[src/rtl/pwm_pkg.sv]
// Shared types, defaults and step arithmetic for the pwm ramp sequencer.
// step_toward moves cur toward tgt by at most step (0 means jump all the way).
package pwm_pkg;

    localparam int W            = 16;
    localparam int RESET_PERIOD = 1000;

    typedef enum logic [1:0] {
        IDLE,
        WAIT_EDGE,
        UPDATE,
        DONE
    } state_e;

    function automatic logic [W-1:0] step_toward(input logic [W-1:0] cur,
                                                 input logic [W-1:0] tgt,
                                                 input logic [W-1:0] step);
        logic          up;
        logic [W:0]    diff;
        logic [W:0]    delta;
        logic [W:0]    nxt;
        up    = (tgt >= cur);
        diff  = up ? ({1'b0, tgt} - {1'b0, cur}) : ({1'b0, cur} - {1'b0, tgt});
        delta = ((step == '0) || ({1'b0, step} >= diff)) ? diff : {1'b0, step};
        nxt   = up ? ({1'b0, cur} + delta) : ({1'b0, cur} - delta);
        return nxt[W-1:0];
    endfunction

endpackage

[src/rtl/pwm_edge_wait.sv]
// Detects a rising edge on the pwm feedback and, while armed, fires on that
// edge or after EDGE_TIMEOUT cycles so a stalled channel cannot hang a ramp.
module pwm_edge_wait #(
    parameter int EDGE_TIMEOUT = 65535
) (
    input  logic clk,
    input  logic rst_n,
    input  logic pwm_in,
    input  logic arm,
    output logic fire
);

    localparam int CW = (EDGE_TIMEOUT > 1) ? $clog2(EDGE_TIMEOUT) : 1;

    logic          pwm_q;
    logic          pwm_d;
    logic          rise;
    logic [CW-1:0] cnt_q;
    logic [CW-1:0] cnt_d;

    // Counter only runs while armed; any exit (fire or disarm) clears it.
    always_comb begin
        pwm_d = pwm_in;
        rise  = pwm_in & ~pwm_q;
        fire  = arm & (rise | (cnt_q == CW'(EDGE_TIMEOUT - 1)));
        cnt_d = (arm && !fire) ? (cnt_q + CW'(1)) : '0;
    end

    always_ff @(posedge clk or negedge rst_n) begin
        if (!rst_n) begin
            pwm_q <= 1'b0;
            cnt_q <= '0;
        end else begin
            pwm_q <= pwm_d;
            cnt_q <= cnt_d;
        end
    end

endmodule

[src/rtl/pwm_ramp_ctrl.sv]
// Ramps one pwm channel's high time toward a target, rewriting HighTime and
// LowTime once per pwm period by at most the commanded step.
module pwm_ramp_ctrl #(
    parameter int W            = pwm_pkg::W,
    parameter int RESET_PERIOD = pwm_pkg::RESET_PERIOD,
    parameter int EDGE_TIMEOUT = 65535
) (
    input  logic         clk,
    input  logic         rst_n,
    input  logic         cfg_valid,
    output logic         cfg_ready,
    input  logic [W-1:0] cfg_period,
    input  logic [W-1:0] cfg_target,
    input  logic [W-1:0] cfg_step,
    input  logic         abort,
    input  logic         pwm_in,
    output logic [W-1:0] high_time,
    output logic [W-1:0] low_time,
    output logic         high_write,
    output logic         low_write,
    output logic         busy,
    output logic         done
);

    import pwm_pkg::*;

    state_e        state_q;
    state_e        state_d;
    logic [W-1:0]  high_time_q;
    logic [W-1:0]  high_time_d;
    logic [W-1:0]  low_time_q;
    logic [W-1:0]  low_time_d;
    logic [W-1:0]  period_q;
    logic [W-1:0]  period_d;
    logic [W-1:0]  tgt_q;
    logic [W-1:0]  tgt_d;
    logic [W-1:0]  step_q;
    logic [W-1:0]  step_d;
    logic [W-1:0]  nxt;
    logic [W-1:0]  clamped;
    logic [W:0]    cur_sum;
    logic          arm;
    logic          fire;

    // abort disarms the waiter so it wins over a simultaneous rise or timeout.
    assign arm = (state_q == WAIT_EDGE) && !abort;

    pwm_edge_wait #(
        .EDGE_TIMEOUT(EDGE_TIMEOUT)
    ) u_edge_wait (
        .clk   (clk),
        .rst_n (rst_n),
        .pwm_in(pwm_in),
        .arm   (arm),
        .fire  (fire)
    );

    // New times are registered on the firing cycle so they appear together
    // with the strobes in UPDATE.
    always_comb begin
        state_d     = state_q;
        high_time_d = high_time_q;
        low_time_d  = low_time_q;
        period_d    = period_q;
        tgt_d       = tgt_q;
        step_d      = step_q;
        nxt         = step_toward(high_time_q, tgt_q, step_q);
        clamped     = (cfg_target > cfg_period) ? cfg_period : cfg_target;
        cur_sum     = {1'b0, high_time_q} + {1'b0, low_time_q};
        case (state_q)
            IDLE: begin
                if (cfg_valid) begin
                    period_d = cfg_period;
                    tgt_d    = clamped;
                    step_d   = cfg_step;
                    if ((clamped == high_time_q) && ({1'b0, cfg_period} == cur_sum))
                        state_d = DONE;
                    else
                        state_d = WAIT_EDGE;
                end
            end
            WAIT_EDGE: begin
                if (abort) begin
                    state_d = IDLE;
                end else if (fire) begin
                    high_time_d = nxt;
                    low_time_d  = period_q - nxt;
                    state_d     = UPDATE;
                end
            end
            UPDATE: begin
                if (abort)
                    state_d = IDLE;
                else if (high_time_q == tgt_q)
                    state_d = DONE;
                else
                    state_d = WAIT_EDGE;
            end
            DONE: begin
                state_d = IDLE;
            end
        endcase
    end

    always_ff @(posedge clk or negedge rst_n) begin
        if (!rst_n) begin
            state_q     <= IDLE;
            high_time_q <= '0;
            low_time_q  <= W'(RESET_PERIOD);
            period_q    <= '0;
            tgt_q       <= '0;
            step_q      <= '0;
        end else begin
            state_q     <= state_d;
            high_time_q <= high_time_d;
            low_time_q  <= low_time_d;
            period_q    <= period_d;
            tgt_q       <= tgt_d;
            step_q      <= step_d;
        end
    end

    assign high_time  = high_time_q;
    assign low_time   = low_time_q;
    assign high_write = (state_q == UPDATE);
    assign low_write  = (state_q == UPDATE);
    assign busy       = (state_q != IDLE);
    assign cfg_ready  = (state_q == IDLE);
    assign done       = (state_q == DONE);

endmodule
[config.mk]
export PLATFORM = asap7
export DESIGN_NAME = pwm_ramp_ctrl
export DESIGN_NICKNAME = d
export VERILOG_FILES = /design/src/rtl/pwm_pkg.sv /design/src/rtl/pwm_edge_wait.sv /design/src/rtl/pwm_ramp_ctrl.sv
export SDC_FILE = /design/constraint.sdc
export NUM_CORES = 1
export LEC_CHECK = 0
export BUFFER_PORTS_ARGS = -buffer_cell BUFx2_ASAP7_75t_R
export CAP_MARGIN = 20
export CORE_MARGIN = 1
export CORE_UTILIZATION = 50
export CORNER = BC
export DETAILED_ROUTE_END_ITERATION = 10
export HOLD_SLACK_MARGIN = 8.0
export PLACE_DENSITY = 0.72
export SLEW_MARGIN = 15
export SYNTH_ARGS = -nofsm -noshare
export SYNTH_HDL_FRONTEND = slang
export SYNTH_HIERARCHICAL = 1
export SYNTH_MINIMUM_KEEP_SIZE = 0
export SYNTH_SLANG_ARGS = --single-unit
export TNS_END_PERCENT = 30
[constraint.sdc]
# times in ps, capacitances in fF
create_clock -name clk -period 2180 [get_ports clk]
set_input_delay 327 -clock clk [delete_from_list [all_inputs] [get_ports clk]]
set_output_delay 327 -clock clk [all_outputs]
set_load 3 [all_outputs]
**Yosys cells after proc, flatten, opt, wreduce, memory -nomap -nowiden**

Cells that the tools add are included.

- Bits in registers: 99
- Input port bits: 53
- Output and inout port bits: 37
- Word-level logic and storage cells: 56

- Add/sub/neg operators: 7
- Magnitude comparators: 3
- Equality and inequality tests: 9
- Mux-type cells: 12
- Bitwise gates (word level): 5
- Reduce and logical (&&, ||, !) cells: 12

Operators by type and width:

| cell | number |
|---|---|
| 16-bit 2-to-1 mux | 4 |
| 16-bit by 16-bit subtractor with 17-bit output | 2 |
| 16-bit equality test | 2 |
| 16-bit subtractor | 2 |
| 16-bit by 16-bit adder with 17-bit output | 1 |
| 16-bit by 17-bit equality test with 1-bit output | 1 |
| 16-bit by 17-bit >= comparator with 1-bit output | 1 |
| 17-bit 2-to-1 mux | 1 |
| 16-bit by 1-bit adder with 16-bit output (second input constant) | 1 |
| 16-bit adder | 1 |
| 16-bit equality test (second input constant) | 1 |
| 16-bit >= comparator | 1 |
| 16-bit greater-than comparator | 1 |
| 16-bit zero test | 1 |
| 2-bit 2-to-1 mux | 6 |
| 2-bit one-hot mux with 4 select lines | 1 |
| 2-bit equality test (second input constant) | 2 |
| 2-bit AND reduction | 2 |
| 1-bit logical AND | 3 |
| 3-bit inequality test (second input constant) | 1 |
| 3-bit AND reduction | 1 |
| 1-bit AND | 2 |
| 2-bit by 1-bit equality test with 1-bit output (second input constant) | 1 |
| 1-bit zero test | 2 |
| 6 further kinds | 7 |

**Depth between registers and ports, before layout**

Gate-level depths: netlist (run 1).

- Depth after elaboration: 8
- Depth in mapped cells: 41

**By module**

The synthesis (run 1) kept the hierarchy.

Modules (own cells, without submodules):

| module | instances | cells an instance | area each (um^2) | sequential area each (um^2) |
|---|---|---|---|---|
| pwm_ramp_ctrl | 1 | 1258 | 157.872 | 31.085 |
| pwm_edge_wait | 1 | 76 | 12.422 | 6.444 |

**Worst setup path before layout (run 1)**

Ideal clock, no wire load.

- Path type: register to register
- Start point: register high_time_q[1] (netlist: high_time[1])
- End point: register low_time_q[15] (netlist: low_time[15])
- Library setup time: 5.9 ps
- Arrival time: 880.8 ps
- Required time: 2174.1 ps
- Slack: 1293.2 ps
- Stages on the path, launching flop included: 38
- Buffers on the path: 3
- Period minus slack after synthesis: 886.8 ps
- Path through: DFFASRHQNx1 -> BUFx3 -> INVx2 -> NAND2x1 -> AOI211x1 -> OA211x2 -> OA31x2 -> AO21x1 -> OA211x2 -> OA211x2 -> OR3x1 -> OR3x1 -> AO21x1 -> BUFx3 -> BUFx2 -> AND2x2 -> OAI21x1 -> INVx1 -> [... 2 more ...] -> OA31x2 -> OA31x2 -> AO21x1 -> OA211x2 -> MAJx2 -> MAJx2 -> AO21x1 -> MAJx2 -> MAJx2 -> MAJx2 -> FAx1 -> XOR2x2 -> XNOR2x2 -> XNOR2x2 -> XNOR2x2 -> INVx1 -> OR4x1 -> OA211x2

- Word-level cells in the longest chain between the ends: 8

Ends and longest elaborated chain:

| item | RTL line | text |
|---|---|---|
| start: declaration | pwm_ramp_ctrl.sv:29 | `logic [W-1:0] high_time_q;` |
| start signal: assignment | pwm_ramp_ctrl.sv:115 | `high_time_q <= high_time_d;` |
| 16-bit by 16-bit subtractor with 17-bit output / 16-bit >= comparator (equally long branches) | pwm_pkg.sv:23, pwm_pkg.sv:22 |  |
| 17-bit 2-to-1 mux | pwm_pkg.sv:23 | `diff = up ? ({1'b0, tgt} - {1'b0, cur}) : ({1'b0, cur} - {1'b0, tgt});` |
| 16-bit by 17-bit >= comparator with 1-bit output | pwm_pkg.sv:24 | `delta = ((step == '0) \|\| ({1'b0, step} >= diff)) ? diff : {1'b0, step};` |
| 1-bit logical OR | pwm_pkg.sv:24 |  |
| 16-bit 2-to-1 mux | pwm_pkg.sv:24 |  |
| 16-bit subtractor / 16-bit adder (equally long branches) | pwm_pkg.sv:25 | `nxt = up ? ({1'b0, cur} + delta) : ({1'b0, cur} - delta);` |
| 16-bit 2-to-1 mux * | pwm_pkg.sv:25 |  |
| 16-bit subtractor * | pwm_ramp_ctrl.sv:87 | `low_time_d = period_q - nxt;` |
| end signal: assignment | pwm_ramp_ctrl.sv:109 | `low_time_q <= W'(RESET_PERIOD);` |
| end signal: assignment | pwm_ramp_ctrl.sv:116 | `low_time_q <= low_time_d;` |
| end: declaration | pwm_ramp_ctrl.sv:31 | `logic [W-1:0] low_time_q;` |

Every way passes the cells marked *; elsewhere a longest branch is shown, timed or not.
A chain may end at the register's enable or synchronous reset.

**Worst setup path in the final report (run 1)**

- Start point: register high_time_q[2] (netlist: high_time[2])
- End point: register low_time_q[15] (netlist: low_time[15])

- Word-level cells in the longest chain between the ends: 8

Ends and longest elaborated chain:

| item | RTL line | text |
|---|---|---|
| 16-bit by 16-bit subtractor with 17-bit output / 16-bit >= comparator (equally long branches) | pwm_pkg.sv:23, pwm_pkg.sv:22 |  |
| 17-bit 2-to-1 mux | pwm_pkg.sv:23 |  |
| 16-bit by 17-bit >= comparator with 1-bit output | pwm_pkg.sv:24 |  |
| 1-bit logical OR | pwm_pkg.sv:24 |  |
| 16-bit 2-to-1 mux | pwm_pkg.sv:24 |  |
| 16-bit subtractor / 16-bit adder (equally long branches) | pwm_pkg.sv:25 |  |
| 16-bit 2-to-1 mux * | pwm_pkg.sv:25 |  |
| named net nxt[14] | pwm_ramp_ctrl.sv:39 | `logic [W-1:0] nxt;` |
| 16-bit subtractor * | pwm_ramp_ctrl.sv:87 |  |

The timed path passes the listed nets; every way through them passes the cells marked *.

==> results of run 1 <==
per-layer routing:
metal	up-vias	share of wire (%)	track usage [%]
M5	2	2.1	2.01
M3	932	49	24.7
M6	0	0.024	0
M4	87	12	3.22
M1	4814	-	-
M7	-	0	0
M2	7398	36	29.2
state kept, by name, indices dropped and copies added, names as in the netlist:
signal / count
high_time: 16
low_time: 16
period_q: 16
state_q: 2
step_q: 16
tgt_q: 16
u_edge_wait/cnt_q: 16
u_edge_wait/pwm_q: 1
cell usage in the layout (no fill, tap or decap), types with 8 or more instances in the layout:
| cell | n |
|---|---|
| NAND2x1 | 72 |
| AND4x1 | 20 |
| OR2x2 | 64 |
| OR3x1 | 37 |
| BUFx4 | 9 |
| AO32x1 | 8 |
| BUFx2 | 89 |
| OA31x2 | 11 |
| OR4x1 | 13 |
| OA21x2 | 67 |
| NAND3x1 | 11 |
| AO221x1 | 25 |
| XOR2x2 | 24 |
| TIEHIx1 | 99 |
| INVx1 | 105 |
| AO21x1 | 116 |
| NOR2x1 | 49 |
| DFFASRHQNx1 | 99 |
| AND3x1 | 55 |
| AOI21x1 | 23 |
| AO22x1 | 17 |
| OA211x2 | 38 |
| OAI21x1 | 31 |
| AND2x2 | 96 |
| MAJx2 | 60 |
| FAx1 | 10 |
| AO31x2 | 9 |
| XNOR2x2 | 138 |
synth_stat cells (8+ instances only):
master	n
NOR2x1	49
DFFASRHQNx1	99
OA211x2	38
INVx1	105
XNOR2x2	138
AND2x2	96
AO32x1	8
OAI21x1	31
NAND3x1	11
FAx1	10
OA21x2	67
AND4x1	20
OR3x1	37
AND3x1	56
BUFx2	51
AO31x2	9
OR2x2	64
NAND2x1	72
OA31x2	11
AOI21x1	23
MAJx2	60
AO22x1	17
AO21x1	116
OR4x1	13
XOR2x2	24
AO221x1	25
BUFx3	10
final cells by class:
| type | count | area share, % |
|---|---|---|
| clock inverters | 5 | 0.370 |
| clock buffers | 9 | 0.506 |
| multi-input cells | 1056 | 67.4 |
| inverters | 110 | 2.70 |
| well taps | 136 | 2.19 |
| repair buffers | 92 | 3.72 |
| flip-flops and latches | 99 | 20.7 |
| tie cells | 99 | 2.39 |
worst paths after layout:
path                                        from                     to  cells past startpoint
min in group asynchronous                  rst_n           low_time[10]                      1
max in group asynchronous                  rst_n            low_time[3]                      2
setup reg to reg                    high_time[2]           low_time[15]                     31
setup / recovery                    high_time[2]           low_time[15]                     31
hold reg to reg            u_edge_wait/cnt_q[11]  u_edge_wait/cnt_q[11]                      2
hold / removal             u_edge_wait/cnt_q[11]  u_edge_wait/cnt_q[11]                      2
worst min-delay path, stage by stage (launching register included):
cell,delay (ps)
DFFASRHQNx1,44
OAI21x1,6
AND3x1,12
kinds of logic after synthesis:
kind of cell             count (synthesis)
AND/OR/NAND/NOR                        442
AO/OA/AOI/OAI                          379
buffers and inverters                  177
XOR/XNOR                               165
flip-flops                              99
adder cells (fa/ha/maj)                 70
other                                    2
stage by stage:
step	worst slack, ps	hold WS, ps	cell area, um2	utilization [%]
2_1_floorplan	1293	46.4	175	-
3_3_place_gp	1140	47.9	180	53.2
3_5_place_dp	1123	49.1	180	53.2
4_1_cts	1119	49.6	181	53.7
5_1_grt	1073	51.2	181	53.7
6_report	1097	48.7	181	53.7
==> results.sh, run 1 <==
export IMPL_routabilityCongestion=0.664
export IMPL_nets=1530
export IMPL_multi_input_area_um2=122
export IMPL_root_buffer="BUFx4"
export IMPL_synth_simple_area_share_pct=24.0
export IMPL_drtIter0Drc=355
export IMPL_drtPass1Iterations=4
export IMPL_max_freq_mhz=923
export IMPL_grt_overflow_total=0
export IMPL_seq_area_um2=37.5
export IMPL_grt_total_usage_pct=12.2
export IMPL_period_minus_slack_ps=1083
export IMPL_cts_tree="built"
export IMPL_grt_max_degree=68
export IMPL_synth_area_top_cells="DFFASRHQNx1 (22%), XNOR2x2 (13%), AO21x1 (6.0%), AND2x2 (4.9%), MAJx2 (4.6%)"
export IMPL_syn_instance_count=1334
export IMPL_status="finished, final reports clean"
export IMPL_yosysWarningCount=33
export IMPL_rsz0062_at_grt="no"
export IMPL_hold_path_class="flop to flop"
export IMPL_hold_buffers=0
export IMPL_synth_compound_area_share_pct=26.5
export IMPL_cts_made_buffers=9
export IMPL_vias_per_cell=8.24
export IMPL_slew_headroom_pct=19.9
export IMPL_clock_skew_ps=5.15
export IMPL_avgRoutedWirePerCell_um=2.64
export IMPL_die_w_um=20.5
export IMPL_drc_errors=0
export IMPL_finalCritPeriodShare_pct=49.7
export IMPL_antenna_cells=0
export IMPL_synth_distinct_cells=53
export IMPL_fillCellCount=1852
export IMPL_wirelength_um=4240
export IMPL_worstSetupStartpointType="flop"
export IMPL_clk_latency_ps=55
export IMPL_dp_hpwl_um=3370
export IMPL_synthXorXnorAreaFrac_pct=15.6
export IMPL_ys_async_sr_fraction_pct=100
export IMPL_critPathArrivalTime_ps=1133
export IMPL_grt_pass1_vias=11600
export IMPL_ys_ff_latch=99
export IMPL_rrSetupSlack_ps=1097
export IMPL_ant_nets=0
export IMPL_cp_slowest_cell="NAND2x1"
export IMPL_fp_row_count=68
export IMPL_worstMarginPinSlew_ps=256
export IMPL_clk_pin_slew_ps=25
export IMPL_critPathMaxStageDelay_ps=100
export IMPL_maxCapViolations=0
export IMPL_wl_m3_um=2080
export IMPL_final_instance_count_excl_fill=1606
export IMPL_core_area_um2=338
export IMPL_ys_flop_type="DFFASRHQNx1"
export IMPL_synth_fa_ha_area_share_pct=5.82
export IMPL_finalHoldViolations=0
export IMPL_drv_slew=0
export IMPL_yosysTopAreaCellShare_pct=22.0
export IMPL_m2_length_um=1550
export IMPL_path_max_fanout=29
export IMPL_initial_core_util_pct=50.4
export IMPL_io_pins=90
export IMPL_synth_top_cell_by_area="DFFASRHQNx1"
export IMPL_clock_path_buffers=2
export IMPL_synth_area_um2=170
export IMPL_final_setup_tns_ps=0
export IMPL_seq_area_frac_synth_pct=22.0
export IMPL_setup_viol_count_final=0
export IMPL_drive_gt1_share_pct=44.1
export IMPL_dp_cells=1592
export IMPL_htreeDepth=3
export IMPL_via_count=13200
export IMPL_postCtsSetupBuffers=0
export IMPL_crit_family="compound AO/OA/AOI/OAI gates"
export IMPL_cts_resized=0
export IMPL_route_m4_wl_um=522
export IMPL_area_growth_pct=6.53
export IMPL_fp_dieH_um=20.5
export IMPL_worst_setup_path_type="flop to flop"
export IMPL_critPathCaptureType="flop"
export IMPL_die_area_um2=418
export IMPL_grt_pass1_wl_um=6340
export IMPL_cts_sinks=99
export IMPL_syn_avg_cell_area_um2=0.128
export IMPL_port_buffers=89
export IMPL_critPathBufInv=3
export IMPL_worstPathRequired_ps=2230
export IMPL_synth_comb_area_leader="compound AO/OA/AOI/OAI gates"
Power of run 1 is left out: the tool's default activity adds up to more than one toggle a clock period on the data nets, which glitch-free logic cannot reach.
==> inputs of run 2 (changes only) <==
--- a/config.mk
+++ b/config.mk
@@ -12,7 +12,7 @@
 export CORNER = BC
 export DETAILED_ROUTE_END_ITERATION = 10
 export HOLD_SLACK_MARGIN = 8.0
-export PLACE_DENSITY = 0.72
+export PLACE_DENSITY = 0.75
 export SLEW_MARGIN = 15
 export SYNTH_ARGS = -nofsm -noshare
 export SYNTH_HDL_FRONTEND = slang
==> constraint.sdc (replaced) <==
# times in ps, capacitances in fF
create_clock -name clk -period 910 [get_ports clk]
set_input_delay 136.5 -clock clk [delete_from_list [all_inputs] [get_ports clk]]
set_output_delay 136.5 -clock clk [all_outputs]
set_load 3 [all_outputs]
==> results.sh, run 2 (same netlist as run 1, synthesis figures left out) <==
export IMPL_crit_path_end="low_time[15]"
export IMPL_critPathMaxStageDelay_ps=73
export IMPL_critPathArrivalTime_ps=940
export IMPL_io_pins=90
export IMPL_fp_dieH_um=20.5
export IMPL_clock_skew_ps=4.25
export IMPL_finalCritPeriodShare_pct=97.9
export IMPL_cts_sinks=99
export IMPL_m2_length_um=1560
export IMPL_wirelength_um=4280
export IMPL_initial_core_util_pct=50.4
export IMPL_grt_pass1_vias=11900
export IMPL_via_count=13600
export IMPL_maxCapViolations=0
export IMPL_grt_total_usage_pct=12.4
export IMPL_route_m4_wl_um=493
export IMPL_rrSetupSlack_ps=19
export IMPL_highest_layer="M6"
export IMPL_final_setup_tns_ps=0
export IMPL_hold_buffers=0
export IMPL_fin_hold_ws_ps=49.7
export IMPL_dpl_cell_area_um2=183
export IMPL_antenna_cells=0
export IMPL_reg2reg_to="low_time[15]"
export IMPL_cp_common_cell="MAJx2"
export IMPL_worstMarginPinSlew_ps=261
export IMPL_core_area_um2=338
export IMPL_htreeDepth=3
export IMPL_path_max_fanout=13
export IMPL_die_area_um2=418
export IMPL_cts_tree="built"
export IMPL_die_w_um=20.5
export IMPL_status="finished, final reports clean"
export IMPL_clk_latency_ps=54
export IMPL_critPathCaptureType="flop"
export IMPL_worstSetupStartpointType="flop"
export IMPL_drv_slew=0
export IMPL_drc_errors=0
export IMPL_grt_max_degree=68
export IMPL_final_cell_area_um2=186
export IMPL_max_freq_mhz=1120
export IMPL_routabilityCongestion=0.667
export IMPL_port_buffers=89
export IMPL_avgRoutedWirePerCell_um=2.60
export IMPL_root_buffer="BUFx4"
export IMPL_grt_pass1_wl_um=6480
export IMPL_clk_pin_slew_ps=24
export IMPL_slew_headroom_pct=18.4
export IMPL_period_minus_slack_ps=891
export IMPL_clock_path_buffers=2
export IMPL_area_growth_pct=9.05
export IMPL_ff2ff_path_depth=35
export IMPL_finalHoldViolations=0
export IMPL_layout_common_cells="XNOR2x2 (138), AO21x1 (115), INVx1 (105)"
export IMPL_drtIter0Drc=379
export IMPL_ant_nets=0
export IMPL_rsz0062_at_grt="no"
export IMPL_dp_hpwl_um=3420
export IMPL_worst_setup_path_type="flop to flop"
export IMPL_cp_startpoint="high_time[2]"
export IMPL_drive_gt1_share_pct=45.8
export IMPL_nets=1568
export IMPL_setup_viol_count_final=0
export IMPL_final_common_cell="XNOR2x2"
export IMPL_cts_made_buffers=9
export IMPL_min_from="u_edge_wait/cnt_q[11]"
export IMPL_wl_m3_um=2130
export IMPL_fp_row_count=68
export IMPL_drtPass1Iterations=4
export IMPL_hold_path_class="flop to flop"
export IMPL_worstPathRequired_ps=960
export IMPL_regToRegStartpoint="high_time[2]"
export IMPL_grt_overflow_total=0
export IMPL_vias_per_cell=8.24
export IMPL_cp_slowest_cell="DFFASRHQNx1"
[run 2: worst max-delay path, delay by kind of cell, from the launching register on]
| family | cells | cell delay (ps) |
|---|---|---|
| flip-flops | 1 | 73 |
| buffers and inverters | 5 | 82 |
| XOR/XNOR | 4 | 101 |
| AO/OA/AOI/OAI | 11 | 253 |
| AND/OR/NAND/NOR | 7 | 181 |
| adder cells (fa/ha/maj) | 8 | 186 |
[run 2: cell type report]
type / instances / area [um2]
clock inverters: 6 / 1.27
multi-input cells: 1056 / 122
inverters: 110 / 4.90
flip-flops and latches: 99 / 37.5
well taps: 136 / 3.97
fillers: 1823 / 152
clock buffers: 10 / 1.09
repair buffers: 130 / 10.1
tie cells: 99 / 4.33
[run 2: timing repair]
action                                  4_1_cts  5_1_grt
setup buffers                                 0        7
endpoints found under the setup margin        0        1
gates resized for setup                       0        3
[run 2: worst min-delay path by stage]
stage / end / cells past startpoint
2_1_floorplan: u_edge_wait/cnt_q[11] / 2
3_3_place_gp: u_edge_wait/cnt_q[11] / 2
3_5_place_dp: u_edge_wait/cnt_q[11] / 2
4_1_cts: u_edge_wait/cnt_q[11] / 2
5_1_grt: u_edge_wait/cnt_q[11] / 2
6_report: u_edge_wait/cnt_q[11] / 2
[run 2: layer usage]
layer,vias to the layer above,GRT usage [%]
M2,7593,29.7
M1,4892,-
M6,0,0
M4,97,2.91
M3,976,25.5
M7,-,0
M5,3,2.21
[run 2: per-stage QoR]
| step | setup WS [ps] | util [%] | std cells |
|---|---|---|---|
| 5_1_grt | 0.727 | 54.9 | 1646 |
| 6_report | 19.5 | 54.9 | 1646 |
| 3_5_place_dp | 12.3 | 54.0 | 1623 |
| 3_3_place_gp | 22.7 | 54.0 | 1623 |
| 2_1_floorplan | 23.2 | - | 1431 |
| 4_1_cts | 8.78 | 54.7 | 1639 |
Power of run 2 is left out for the same reason.
==> inputs of run 3 (changes only) <==
--- a/config.mk
+++ b/config.mk
@@ -11,8 +11,9 @@
 export CORE_UTILIZATION = 50
 export CORNER = BC
 export DETAILED_ROUTE_END_ITERATION = 10
+export GPL_TIMING_DRIVEN = 0
 export HOLD_SLACK_MARGIN = 8.0
-export PLACE_DENSITY = 0.75
+export PLACE_DENSITY = 0.73
 export SLEW_MARGIN = 15
 export SYNTH_ARGS = -nofsm -noshare
 export SYNTH_HDL_FRONTEND = slang
==> results.sh, run 3 (same netlist as run 1, synthesis figures left out) <==
export IMPL_initial_core_util_pct=50.4
export IMPL_finalCritPeriodShare_pct=97.9
export IMPL_layout_common_cells="XNOR2x2 (138), BUFx2 (134), AO21x1 (116)"
export IMPL_worstMarginPinSlew_ps=94.0
export IMPL_setup_viol_count_final=0
export IMPL_hold_buffers=0
export IMPL_area_growth_pct=11.1
export IMPL_cp_slowest_cell="DFFASRHQNx1"
export IMPL_die_w_um=20.5
export IMPL_final_setup_tns_ps=0
export IMPL_nets=1606
export IMPL_drive_gt1_share_pct=47.0
export IMPL_critPathCaptureType="flop"
export IMPL_status="finished, final reports clean"
export IMPL_fp_row_count=68
export IMPL_fillCellCount=1840
export IMPL_fp_dieH_um=20.5
export IMPL_cts_made_buffers=9
export IMPL_grt_max_degree=51
export IMPL_via_count=13500
export IMPL_multi_input_area_um2=122
export IMPL_antenna_cells=0
export IMPL_grt_total_usage_pct=12.8
export IMPL_use_m2_pct=29.9
export IMPL_period_minus_slack_ps=891
export IMPL_path_max_fanout=10
export IMPL_critPathMaxStageDelay_ps=61
export IMPL_vias_per_cell=8.04
export IMPL_cp_common_cell="MAJx2"
export IMPL_setup_ws_ps=18.8
export IMPL_clock_skew_ps=5.80
export IMPL_drtPass1Iterations=4
export IMPL_hold_path_class="flop to flop"
export IMPL_worstPathRequired_ps=960
export IMPL_drv_slew=0
export IMPL_post_route_util_pct=56.0
export IMPL_globalRoute_busiestLayer="M2"
export IMPL_grt_pass1_wl_um=6580
export IMPL_globalRoutem4Util_pct=2.52
export IMPL_gr_usage_m3_pct=26.7
export IMPL_root_buffer="BUFx4"
export IMPL_grt_pass1_vias=12000
export IMPL_clock_path_buffers=2
export IMPL_ff2ff_path_depth=36
export IMPL_max_freq_mhz=1120
export IMPL_worstSetupStartpointType="flop"
export IMPL_cts_sinks=99
export IMPL_wl_m3_um=2230
export IMPL_final_common_cell="XNOR2x2"
export IMPL_drc_errors=0
export IMPL_pre_cts_ws_ps=-60.4
export IMPL_drtIter0Drc=418
export IMPL_m2_length_um=1600
export IMPL_route_m4_wl_um=500
export IMPL_clk_pin_slew_ps=26
export IMPL_core_area_um2=338
export IMPL_dp_hpwl_um=3600
export IMPL_avgRoutedWirePerCell_um=2.65
export IMPL_clk_latency_ps=56
export IMPL_critPathArrivalTime_ps=942
export IMPL_worst_setup_path_type="flop to flop"
export IMPL_rsz0062_at_grt="no"
export IMPL_grt_overflow_total=0
export IMPL_htreeDepth=3
export IMPL_seq_area_um2=37.5
export IMPL_port_buffers=89
export IMPL_die_area_um2=418
export IMPL_ant_nets=0
export IMPL_holdPathStages=2
export IMPL_finalHoldViolations=0
export IMPL_cts_tree="built"
export IMPL_fin_hold_ws_ps=50.3
export IMPL_slew_headroom_pct=70.6
export IMPL_wirelength_um=4460
export IMPL_routabilityCongestion=0.655
export IMPL_io_pins=90
export IMPL_maxCapViolations=0
==> run 3: stage by stage <==
step           instances  cell area, um2
2_1_floorplan       1431             175
3_3_place_gp        1656             185
3_5_place_dp        1658             186
4_1_cts             1678             189
5_1_grt             1684             189
6_report            1684             189
==> run 3: final timing paths <==
check                                      startpoint                     to  slack, ps
min in group asynchronous                       rst_n           period_q[10]         80
worst min-delay path            u_edge_wait/cnt_q[11]  u_edge_wait/cnt_q[11]         50
worst max register to register               tgt_q[6]           low_time[15]         19
worst min register to register  u_edge_wait/cnt_q[11]  u_edge_wait/cnt_q[11]         50
worst max-delay path                         tgt_q[6]           low_time[15]         19
max in group asynchronous                       rst_n            low_time[3]        757
==> run 3: timing repair <==
| item | in CTS | in global routing |
|---|---|---|
| endpoints found under the hold margin | 0 | 0 |
| setup buffers | 5 | 6 |
| pin swaps | 2 | 5 |
| resized for setup | 2 | 6 |
| endpoints found under the setup margin | 4 | 1 |
==> run 3: cell type report <==
| type | count | area share [%] |
|---|---|---|
| tie cells | 99 | 2.29 |
| plain buffers | 66 | 2.88 |
| inverters | 110 | 2.60 |
| flip-flops and latches | 99 | 19.8 |
| clock buffers | 9 | 0.485 |
| repair buffers | 102 | 4.28 |
| multi-input cells | 1056 | 64.7 |
| clock inverters | 7 | 0.870 |
| well taps | 136 | 2.10 |
==> run 3: critical path: cells and delay by family (launching register included) <==
kind | cells | cell delay [ps]
AO/OA/AOI/OAI | 14 | 325
adder cells (fa/ha/maj) | 7 | 151
AND/OR/NAND/NOR | 5 | 142
XOR/XNOR | 4 | 103
buffers and inverters | 6 | 92
flip-flops | 1 | 61
==> run 3: per-layer routing <==
metal / part of all wire, % / vias to the layer above
M1: - / 4966
M3: 50 / 945
M2: 36 / 7529
M5: 2.8 / 0
M6: 0 / 0
M7: 0 / -
M4: 11 / 94
Power of run 3 is left out for the same reason.
